File: src/rtl/obstacle_spawner.sv
// Obstacle spawner: a row of independent obstacle slots fed by a shared
// gap timer. The lowest free slot receives each new obstacle.

module obstacle_slot #(
    parameter int SCREEN_W = 640
) (
    input  logic       clk,
    input  logic       rst_n,
    input  logic       i_tick,
    input  logic       i_spawn,
    input  logic [1:0] i_type,
    input  logic [5:0] i_speed,
    output logic [9:0] o_x,
    output logic [9:0] o_y,
    output logic [7:0] o_w,
    output logic [7:0] o_ht,
    output logic       o_active
);
    typedef enum logic {S_IDLE, S_MOVE} state_t;

    localparam logic [9:0] X_CACTUS = 10'(SCREEN_W + 30);
    localparam logic [9:0] X_FLYER  = 10'(SCREEN_W + 60);

    state_t     r_state;
    logic [9:0] r_x, r_y;
    logic [7:0] r_w, r_ht;
    logic       r_active;
    logic [9:0] w_speed;

    assign w_speed = {4'd0, i_speed};

    always_ff @(posedge clk) begin
        if (!rst_n) begin
            r_state  <= S_IDLE;
            r_x      <= X_CACTUS;
            r_y      <= 10'd360;
            r_w      <= 8'd30;
            r_ht     <= 8'd80;
            r_active <= 1'b0;
        end else if (i_tick) begin
            case (r_state)
                S_IDLE: begin
                    if (i_spawn) begin
                        r_state  <= S_MOVE;
                        r_active <= 1'b1;
                        case (i_type)
                            2'd1: begin
                                r_x <= X_FLYER;  r_y <= 10'd375; r_w <= 8'd60; r_ht <= 8'd30;
                            end
                            2'd2: begin
                                r_x <= X_FLYER;  r_y <= 10'd405; r_w <= 8'd60; r_ht <= 8'd30;
                            end
                            default: begin
                                r_x <= X_CACTUS; r_y <= 10'd360; r_w <= 8'd30; r_ht <= 8'd80;
                            end
                        endcase
                    end
                end
                S_MOVE: begin
                    // Retire rather than subtract when the step would reach or pass zero.
                    if (r_x > w_speed) begin
                        r_x <= r_x - w_speed;
                    end else begin
                        r_state  <= S_IDLE;
                        r_active <= 1'b0;
                        r_x      <= 10'(SCREEN_W) + {2'b00, r_w};
                    end
                end
                default: r_state <= S_IDLE;
            endcase
        end
    end

    assign o_x      = r_x;
    assign o_y      = r_y;
    assign o_w      = r_w;
    assign o_ht     = r_ht;
    assign o_active = r_active;
endmodule

module obstacle_spawner #(
    parameter int         NUM_SLOTS = 3,
    parameter int         SCREEN_W  = 640,
    parameter int         MIN_GAP   = 40,
    parameter logic [7:0] GAP_MASK  = 8'h7F
) (
    input  logic                      clk,
    input  logic                      rst_n,
    input  logic                      tick,
    input  logic                      run,
    input  logic [7:0]                rnd,
    input  logic [5:0]                speed,
    output logic [10*NUM_SLOTS-1:0]   obs_x,
    output logic [10*NUM_SLOTS-1:0]   obs_y,
    output logic [8*NUM_SLOTS-1:0]    obs_w,
    output logic [8*NUM_SLOTS-1:0]    obs_ht,
    output logic [NUM_SLOTS-1:0]      obs_active,
    output logic [15:0]               spawn_count
);
    logic [15:0]          r_gap;
    logic [15:0]          r_count;
    logic [NUM_SLOTS-1:0] w_active;
    logic [NUM_SLOTS-1:0] w_free;
    logic [NUM_SLOTS-1:0] w_sel;
    logic                 w_spawn;

    // Free slots are judged before this tick's retirements take effect.
    assign w_free  = ~w_active;
    assign w_sel   = w_free & (~w_free + NUM_SLOTS'(1));
    assign w_spawn = tick & run & (r_gap == 16'd0) & (|w_free);

    always_ff @(posedge clk) begin
        if (!rst_n) begin
            r_gap   <= 16'(MIN_GAP);
            r_count <= 16'd0;
        end else if (tick) begin
            if (w_spawn) begin
                r_gap   <= 16'(MIN_GAP) + {8'd0, rnd & GAP_MASK};
                r_count <= r_count + 16'd1;
            end else if (r_gap != 16'd0) begin
                r_gap <= r_gap - 16'd1;
            end
        end
    end

    genvar gi;
    generate
        for (gi = 0; gi < NUM_SLOTS; gi++) begin : g_slot
            obstacle_slot #(.SCREEN_W(SCREEN_W)) u_slot (
                .clk      (clk),
                .rst_n    (rst_n),
                .i_tick   (tick),
                .i_spawn  (w_spawn & w_sel[gi]),
                .i_type   (rnd[1:0]),
                .i_speed  (speed),
                .o_x      (obs_x[10*gi +: 10]),
                .o_y      (obs_y[10*gi +: 10]),
                .o_w      (obs_w[8*gi +: 8]),
                .o_ht     (obs_ht[8*gi +: 8]),
                .o_active (w_active[gi])
            );
        end
    endgenerate

    assign obs_active  = w_active;
    assign spawn_count = r_count;
endmodule

File: config.mk
export PLATFORM = ihp-sg13g2
export DESIGN_NAME = obstacle_spawner
export DESIGN_NICKNAME = d
export VERILOG_FILES = /design/src/rtl/obstacle_spawner.sv
export SDC_FILE = /design/constraint.sdc
export NUM_CORES = 1
export LEC_CHECK = 0
export BUFFER_PORTS_ARGS = -buffer_cell sg13g2_buf_2
export CORE_ASPECT_RATIO = 0.6
export CORE_MARGIN = 20
export CORE_UTILIZATION = 50
export DETAILED_ROUTE_END_ITERATION = 10
export HOLD_SLACK_MARGIN = 0.1
export PLACE_DENSITY = 0.75
export SLEW_MARGIN = 40
export SYNTH_ARGS = -nofsm -noshare
export SYNTH_HDL_FRONTEND = slang
export SYNTH_SLANG_ARGS = --single-unit
File: constraint.sdc
create_clock -name clk -period 5.2 [get_ports clk]
set_input_delay 1.04 -clock clk [delete_from_list [all_inputs] [get_ports clk]]
set_output_delay 1.04 -clock clk [all_outputs]
set_load 0.05 [all_outputs]
==> impl_metrics.yaml, run 1 <==
setup_path:
  required_ns: 5.38
  cpPeakStageDelay_ns: 0.42
  timing.rr.end: "g_slot[1].u_slot.o_x[9]$_SDFFE_PN1P_"
  reg2reg_slack_ns: 3.09
  startpoint_type: "input pin"
  crit_buf_inv: 2
  criticalPathCategory: "input pin to flip-flop"
  cp_common_cell: "a21o_1"
  arrival_ns: 2.69
  worstPathCellList: "buf_2, buf_1, nor2b_1, or2_1, a221oi_1, nor3_1, nand4_1, a21o_1, a21o_1"
  cp_top_family: "simple AND/OR/NAND/NOR gates"
  slowest_stage: "nor3_1"
  ff2ff_path_depth: 8
  path_max_fanout: 8
  r2r-start: "r_gap[3]$_SDFFE_PN1P_"
  cp-end-kind: "flip-flop"
power:
  ir_worst_vdd_mv: 3.801
  switching_share_pct: 18.31
  total_power_uw: 1631
  p_int_uw: 1332
  clkPwrFrac_pct: 42.1
  power_density_mw_per_mm2: 134.9
  comb_power_share_pct: 6.2
  leakage_uw: 0.5166
  p_switching_uw: 298.7
  power_frac_seq_pct: 51.7
final_layout:
  ff_latch_area_sq_mm: 0.004066
  n_antenna_cell: 0
  num-nets-final: 898
  design_area_sq_mm: 0.01209
  syn_to_final_growth_pct: 20.14
  drive_gt1_share_pct: 14.48
  multi_input_area_sq_mm: 0.005039
  instances_no_fill: 891
  n_fill_cell: 1040
placement:
  dp_slack_ns: 2.432
  port_buffers: 107
  place_congestion: 0.5333
  dpl_cell_area_sq_mm: 0.01127
  place_hpwl_um: 18310
  dp.cells: 861
detailed_routing:
  wirelength_um: 22850
  drt_iter0_markers: 372
  highest_layer: "Metal5"
  via_per_inst: 5.820
  vias: 5186
  drc: 0
  routedWlPerCell_um: 25.65
  metal2_length_um: 11860
  dr_wl_metal3_um: 10190
  drtPass1Iterations: 5
  wl_metal4_um: 733
  detail-route-antenna-nets: 0
run_status:
  status: "finished with violations"
  failed_checks: "fanout limit"
cts:
  cts-resized-gates: 0
  cts_setup_buffers: 0
  clk_latency_ns: 0.30
  cts_hold_repair.buffers: 0
  htree_levels: 4
  tritoncts: "built"
  cts_buffers: 17
  path_clk_slew_ns: 0.03
  cts.sinks: 83
  cts_buffer_depth: 2
  clockRootBuffer: "buf_8"
timing:
  fin_crit_ns: 2.512
  skew_ns: 0.006755
  fmax_mhz: 398.0
  fin_ws_ns: 2.688
  final.setup.tns_ns: 0
  drv_slew: 0
  finalSetupViolations: 0
  slew_headroom_pct: 81.94
  rsz0062_at_grt: "false"
  hold_violations: 0
  worstMarginPinSlew_ns: 0.4529
  period_share_pct: 48.31
  drv_fanout: 1
hold_path:
  hp-class: "flip-flop to flip-flop"
  hold_end: "r_gap[15]$_SDFFE_PN0P_"
  hp-start: "r_gap[15]$_SDFFE_PN0P_"
  hold-path-cell-count: 2
die:
  dieArea_sq_mm: 0.03345
  die_h_um: 149.9
  io_pins: 145
  fp-row-count: 28
  initial_core_util_pct: 51.99
  core_sq_mm: 0.01936
  tap_cells: 0
  fp.dieW_um: 223.1
yosys:
  synth-seq-area-share_pct: 40.41
  ys_types: 32
  post-synth-top-count-cell: "buf_1"
  synth.avg_cell_area_sq_um: 14.05
  synth_top_cells_by_count: "buf_1 (99), dfrbpq_1 (83), nor2_1 (57)"
  yosys_warnings: 1
  netlist_instances: 716
  netlist.area_leader.share_pct: 40.41
  synth_top_area_cell: "dfrbpq_1"
  synth_ff_type: "dfrbpq_1"
  synth_area_leaders: "dfrbpq_1 (40%), buf_1 (7.1%), xnor2_1 (4.8%)"
  ys_ff_latch: 83
  synth_area_sq_mm: 0.01006
global_routing:
  grt_antenna_before_repair: 0
  track_usage_pct: 8.915
  grt_pass1_vias: 5209
  grt_pass1_wl_um: 34290
  grt_start_max_net_pins: 17
  overflow: 0
flow_run:
  maxCapViolCount: 0
[placed cells by master, fill, tap and decap left out, types with 4 or more instances in the layout]
cell,netlist,final
a21oi_1,47,47
nor3_1,27,27
nor2b_1,24,24
inv_1,26,39
nand2b_1,26,26
buf_2,4,107
nand2_1,53,53
or4_1,9,9
and2_1,16,16
tielo,1,21
nand4_1,17,17
and4_1,4,4
tiehi,1,98
nor2_1,57,57
mux2_1,4,4
nor4_2,4,4
or3_1,7,7
o21ai_1,51,51
and3_1,8,8
a22oi_1,4,4
a221oi_1,14,14
buf_16,0,16
nand3b_1,6,6
xor2_1,19,19
nor4_1,8,8
buf_1,99,26
a21o_1,14,14
or2_1,14,14
xnor2_1,33,33
dfrbpq_1,83,83
nand3_1,33,33
[worst min-delay path, stage by stage (launching register included)]
cell and delay (ns):
dfrbpq_1 0.18, nand2_1 0.04, a21oi_1 0.03
[kinds of logic after synthesis]
logic type / after synthesis / share of synthesized area, %
simple gates: 313 / 28.65
mux: 4 / 0.7213
buf+inv: 131 / 9.376
xor+xnor: 52 / 7.501
flops: 83 / 40.41
other cells: 2 / 0.1443
compound gates: 131 / 13.20
[state kept, by name, summed over array words and instances, names as in the netlist]
register and cells:
r_gap 16, spawn_count 16, g_slot.u_slot.o_y 15, g_slot.u_slot.o_x 30
g_slot.u_slot.o_active 3, g_slot.u_slot.r_state 3
[power by group through the flow]
stage          Combinational [uW]  Clock (uW)  Sequential, uW
3_5_place_dp                 95.9           0             851
2_1_floorplan                84.7           0             850
5_1_grt                       109         729             843
6_report                      100         687             843
3_3_place_gp                 94.0           0             851
4_1_cts                      96.6         703             843
[routing by layer]
metal / global-route usage (%) / up-vias
Metal1: - / 2669
Metal2: 21.35 / 2340
Metal3: 14.95 / 164
Metal4: 0.05389 / 13
Metal5: 0 / -
[cell type report]
class,count,share of cell area (%)
tie cells,119,7.144
repair buffers,133,9.590
inverters,26,1.171
clock inverters,13,0.5853
multi-input cells,500,41.68
flip-flops and latches,83,33.63
clock buffers,17,6.198
[worst max-delay path by stage]
stage | start | end | slack (ns) | cells past startpoint
finish | speed[1] | g_slot[1].u_slot.o_x[9]$_SDFFE_PN1P_ | 2.69 | 9
global route | tick | g_slot[1].u_slot.o_x[9]$_SDFFE_PN1P_ | 2.58 | 9
CTS | tick | g_slot[1].u_slot.o_x[9]$_SDFFE_PN1P_ | 2.73 | 9
detailed placement | tick | g_slot[1].u_slot.o_x[9]$_SDFFE_PN1P_ | 2.43 | 9
global placement | tick | g_slot[1].u_slot.o_x[9]$_SDFFE_PN1P_ | 2.50 | 9
floorplan | tick | spawn_count[15]$_SDFFE_PN0P_ | 2.81 | 8
[metrics by stage]
| step | util (%) | hold WS, ns |
|---|---|---|
| global placement | 58.22 | 0.2667 |
| finish | 62.46 | 0.2821 |
| floorplan | - | 0.2563 |
| CTS | 62.46 | 0.2813 |
| global route | 62.46 | 0.2981 |
| detailed placement | 58.22 | 0.2718 |
Power figures use the tool's default switching activity.
==> run 2, diff against run 1 <==
==> constraint.sdc (replaced) <==
create_clock -name clk -period 2.54 [get_ports clk]
set_input_delay 0.508 -clock clk [delete_from_list [all_inputs] [get_ports clk]]
set_output_delay 0.508 -clock clk [all_outputs]
set_load 0.05 [all_outputs]
==> run 2 against run 1 <==
  * The flow still finishes with violations (fanout limit)
  * Via count down 1.6%
  * Clock power grew 100%
  * Final cell count unchanged
  * Worst hold slack better by 0.021 ns
  * Combinational power rose by 100%
  * Register-to-register slack worse by 2.7 ns
  * Core utilization is essentially flat
  * Power grew 100%
==> impl_metrics.yaml, run 2 (synthesis gave the netlist of run 1 again) <==
run_status:
  status: "finished with violations"
  failed_checks: "fanout limit"
timing:
  finalSetupViolations: 0
  drv_slew: 0
  skew_ns: 0.006430
  period_share_pct: 83.17
  drv_fanout: 1
  rsz0062_at_grt: "false"
  worstMarginPinSlew_ns: 0.4084
  hold_violations: 0
  slew_headroom_pct: 83.71
  fin_crit_ns: 2.112
  fmax_mhz: 473.4
  final.setup.tns_ns: 0
cts:
  clockRootBuffer: "buf_8"
  tritoncts: "built"
  cts_hold_repair.buffers: 0
  cts_buffer_depth: 2
  cts.sinks: 83
  htree_levels: 4
  cts_buffers: 17
  path_clk_slew_ns: 0.03
  clk_latency_ns: 0.29
  cts_setup_buffers: 0
  cts-resized-gates: 0
final_layout:
  final_cell_mix: "buf_2 (108), tiehi (98), dfrbpq_1 (83), nor2_1 (57), nand2_1 (53)"
  num-nets-final: 898
  syn_to_final_growth_pct: 20.16
  instances_no_fill: 891
  drive_gt1_share_pct: 14.59
  largest_reg_flops: 30
  final_common_cell: "buf_2"
  n_antenna_cell: 0
global_routing:
  grt_start_max_net_pins: 17
  grt_antenna_before_repair: 0
  track_usage_pct: 8.779
  grt_use_metal4_pct: 0.04041
  grt_use_metal2_pct: 20.93
  grtUsagemetal3_pct: 14.81
  overflow: 0
  grt_pass1_vias: 5091
  grt.busiest_layer: "Metal2"
  grt_pass1_wl_um: 33720
setup_path:
  worstSetupStartpoint: "r_gap[3]$_SDFFE_PN1P_"
  arrival_ns: 2.29
  path_max_fanout: 7
  timing.rr.end: "g_slot[1].u_slot.o_x[9]$_SDFFE_PN1P_"
  r2r-start: "r_gap[3]$_SDFFE_PN1P_"
  startpoint_type: "flip-flop"
  criticalPathCategory: "flip-flop to flip-flop"
  cp-end-kind: "flip-flop"
  reg2reg_slack_ns: 0.43
  ff2ff_path_depth: 8
  crit_end: "g_slot[1].u_slot.o_x[9]$_SDFFE_PN1P_"
  required_ns: 2.72
placement:
  place_congestion: 0.5426
  port_buffers: 107
  dp.cells: 861
  place_hpwl_um: 18120
detailed_routing:
  drt_iter0_markers: 300
  drc: 0
  wirelength_um: 22770
  drtPass1Iterations: 5
  detail-route-antenna-nets: 0
  vias: 5105
  via_per_inst: 5.730
  routedWlPerCell_um: 25.56
power:
  ir_worst_vdd_mv: 5.396
  leakage_uw: 0.5131
  power_density_mw_per_mm2: 276.0
die:
  fp.dieW_um: 223.1
  dieArea_sq_mm: 0.03345
  tap_cells: 0
  initial_core_util_pct: 51.99
  fp-row-count: 28
  die_h_um: 149.9
  core_sq_mm: 0.01936
  io_pins: 145
hold_path:
  hp-class: "flip-flop to flip-flop"
  hold-path-cell-count: 2
flow_run:
  maxCapViolCount: 0
-- run 2: area by class of cell --
| cell class | instances | area [sq um] |
|---|---|---|
| Fill cell | 1038 | 7265 |
| Multi-Input combinational cell | 500 | 5039 |
| Sequential cell | 83 | 4066 |
| Timing Repair Buffer | 133 | 1161 |
| Tie cell | 119 | 863.7 |
| Clock buffer | 17 | 749.3 |
| Inverter | 26 | 141.5 |
| Clock inverter | 13 | 70.76 |
-- run 2: metal layers --
layer   wire length, um  up-vias  share of wire [%]
Metal4              609        2                2.7
Metal1                -     2672                  -
Metal3            10170      133                 45
Metal2            11970     2298                 53
Metal5               19        -              0.083
-- run 2: critical path, stage by stage, from the launching register on --
cell and delay (ns):
dfrbpq_1 0.23, nor4_2 0.25, and4_1 0.32, nand3_1 0.36, nand2_1 0.18, buf_1 0.19
nand4_1 0.19, a21o_1 0.16, a21o_1 0.11
-- run 2: through the flow --
step | instance area, sq um | hold slack (ns) | util (%) | power [uW] | worst slack, ns
5_1_grt | 12090 | 0.3160 | 62.47 | 3431 | 0.3000
3_3_place_gp | 11270 | 0.2684 | 58.23 | 1933 | 0.4233
4_1_cts | 12090 | 0.2867 | 62.47 | 3356 | 0.4701
3_5_place_dp | 11270 | 0.2773 | 58.23 | 1938 | 0.3834
2_1_floorplan | 10910 | 0.2563 | - | 1913 | 0.6855
6_report | 12090 | 0.3030 | 62.47 | 3337 | 0.4275
-- run 2: where the power goes --
group	internal [uW]	switching (uW)
logic	49.1	156
registers	1720	6.18
clock network	957	447
total	2730	610
-- run 2: worst min path at each step --
stage / endpoint / start / slack [ns]
3_5_place_dp: r_gap[15]$_SDFFE_PN0P_ / r_gap[15]$_SDFFE_PN0P_ / 0.28
3_3_place_gp: r_gap[15]$_SDFFE_PN0P_ / r_gap[15]$_SDFFE_PN0P_ / 0.27
2_1_floorplan: r_gap[15]$_SDFFE_PN0P_ / r_gap[15]$_SDFFE_PN0P_ / 0.26
5_1_grt: r_gap[15]$_SDFFE_PN0P_ / r_gap[15]$_SDFFE_PN0P_ / 0.32
6_report: r_gap[15]$_SDFFE_PN0P_ / r_gap[15]$_SDFFE_PN0P_ / 0.30
4_1_cts: r_gap[15]$_SDFFE_PN0P_ / r_gap[15]$_SDFFE_PN0P_ / 0.29
==> run 3, diff against run 2 <==
==> constraint.sdc (replaced) <==
create_clock -name clk -period 2.19 [get_ports clk]
set_input_delay 0.438 -clock clk [delete_from_list [all_inputs] [get_ports clk]]
set_output_delay 0.438 -clock clk [all_outputs]
set_load 0.05 [all_outputs]
==> run 3 against run 2 <==
  * The flow still finishes with violations (fanout limit)
  * Via count rose by 2.3%
  * Count of clock-buffer cells in the layout did not move
  * Global-route usage rose by 0.21 points
  * Sequential power rose by 16%
  * Non-clock buffer count rose by 9
  * Sequential share of layout area fell by 0.18 points
  * Critical path depth fell by 1
  * Final area rose by 0.53%
  * Wire length rose by 0.95%
  * Clock skew rose by 0.00063 ns
==> impl_metrics.yaml, run 3 (synthesis gave the netlist of run 1 again) <==
run_status:
  status: "finished with violations"
  failed_checks: "fanout limit"
timing:
  drv_fanout: 1
  fin_crit_ns: 1.957
  rsz0062_at_grt: "false"
  worstMarginPinSlew_ns: 0.4177
  finalSetupViolations: 0
  skew_ns: 0.007063
  hold_violations: 0
  final.setup.tns_ns: 0
  drv_slew: 0
  period_share_pct: 89.37
  slew_headroom_pct: 83.34
  fmax_mhz: 510.9
setup_path:
  cp-end-kind: "flip-flop"
  criticalPathCategory: "flip-flop to flip-flop"
  r2r-start: "r_gap[3]$_SDFFE_PN1P_"
  startpoint_type: "flip-flop"
  worstSetupStartpoint: "r_gap[3]$_SDFFE_PN1P_"
  required_ns: 2.37
  arrival_ns: 2.14
  reg2reg_slack_ns: 0.23
  path_max_fanout: 7
cts:
  cts_hold_repair.buffers: 0
  cts_buffer_depth: 2
  tritoncts: "built"
  cts_buffers: 17
  htree_levels: 4
  cts.sinks: 83
  clockRootBuffer: "buf_8"
  cts_setup_buffers: 0
  cts-resized-gates: 0
  clk_latency_ns: 0.30
  path_clk_slew_ns: 0.03
global_routing:
  track_usage_pct: 8.991
  overflow: 0
  grt_start_max_net_pins: 17
  grt_pass1_vias: 5191
  grt_pass1_wl_um: 34590
  grt_antenna_before_repair: 0
placement:
  place_congestion: 0.5351
  port_buffers: 107
  dp.cells: 870
  place_hpwl_um: 18310
detailed_routing:
  via_per_inst: 5.800
  routedWlPerCell_um: 25.54
  drtPass1Iterations: 5
  highest_layer: "Metal5"
  dr_wl_metal3_um: 10170
  drc: 0
  drt_iter0_markers: 404
  metal2_length_um: 11990
  vias: 5220
  wl_metal4_um: 816
  wirelength_um: 22990
  detail-route-antenna-nets: 0
power:
  ir_worst_vdd_mv: 6.676
  leakage_uw: 0.5108
  power_density_mw_per_mm2: 319.9
final_layout:
  num-nets-final: 907
  fin_util_pct: 62.80
  largest_reg_flops: 30
  syn_to_final_growth_pct: 20.79
  n_antenna_cell: 0
  final_common_cell: "buf_2"
  instances_no_fill: 900
  final_cell_mix: "buf_2 (107), tiehi (98), dfrbpq_1 (83), nor2_1 (57), nand2_1 (53)"
  drive_gt1_share_pct: 14.33
die:
  fp.dieW_um: 223.1
  fp-row-count: 28
  io_pins: 145
  dieArea_sq_mm: 0.03345
  initial_core_util_pct: 51.99
  core_sq_mm: 0.01936
  die_h_um: 149.9
  tap_cells: 0
flow_run:
  maxCapViolCount: 0
hold_path:
  hp-start: "r_gap[15]$_SDFFE_PN0P_"
  hp-class: "flip-flop to flip-flop"
==> run 3: worst paths after layout <==
path | end | cells after the start
hold reg to reg | r_gap[15]$_SDFFE_PN0P_ | 2
setup / recovery | g_slot[0].u_slot.o_x[9]$_SDFFE_PN1P_ | 7
hold / removal | r_gap[15]$_SDFFE_PN0P_ | 2
setup reg to reg | g_slot[0].u_slot.o_x[9]$_SDFFE_PN1P_ | 7
==> run 3: metal layers <==
metal | track usage, % | vias to the layer above
Metal1 | - | 2684
Metal2 | 22.19 | 2367
Metal3 | 14.57 | 167
Metal4 | 0.06736 | 2
Metal5 | 0 | -
==> run 3: layout make-up <==
| type | instances | area (sq um) |
|---|---|---|
| flip-flops and latches | 83 | 4066 |
| fillers | 1039 | 7201 |
| tie cells | 119 | 863.7 |
| multi-input cells | 500 | 5039 |
| clock inverters | 13 | 70.76 |
| repair buffers | 142 | 1225 |
| clock buffers | 17 | 749.3 |
| inverters | 26 | 141.5 |
==> run 3: power by group <==
part           internal, uW  total (uW)  switching, uW
sequential             2000        2000           7.70
clock                  1110        1640            534
combinational          57.7         241            183
total                  3160        3890            725
==> run 3: critical path: stages (launching register included) <==
cell and delay (ns):
dfrbpq_1 0.24, nor4_2 0.27, nand4_1 0.33, or4_1 0.36, a21oi_2 0.17, o21ai_1 0.18
or3_1 0.18, a21o_1 0.12
==> run 3: stage by stage <==
stage	total power [uW]	hold slack, ns	cell area, sq um	setup slack, ns
floorplan	2218	0.2563	10910	0.4055
detailed placement	2250	0.2788	11330	0.2096
global route	3987	0.2925	12150	0.07481
finish	3889	0.2817	12150	0.2328
CTS	3900	0.2867	12150	0.2368
global placement	2243	0.2679	11330	0.2575
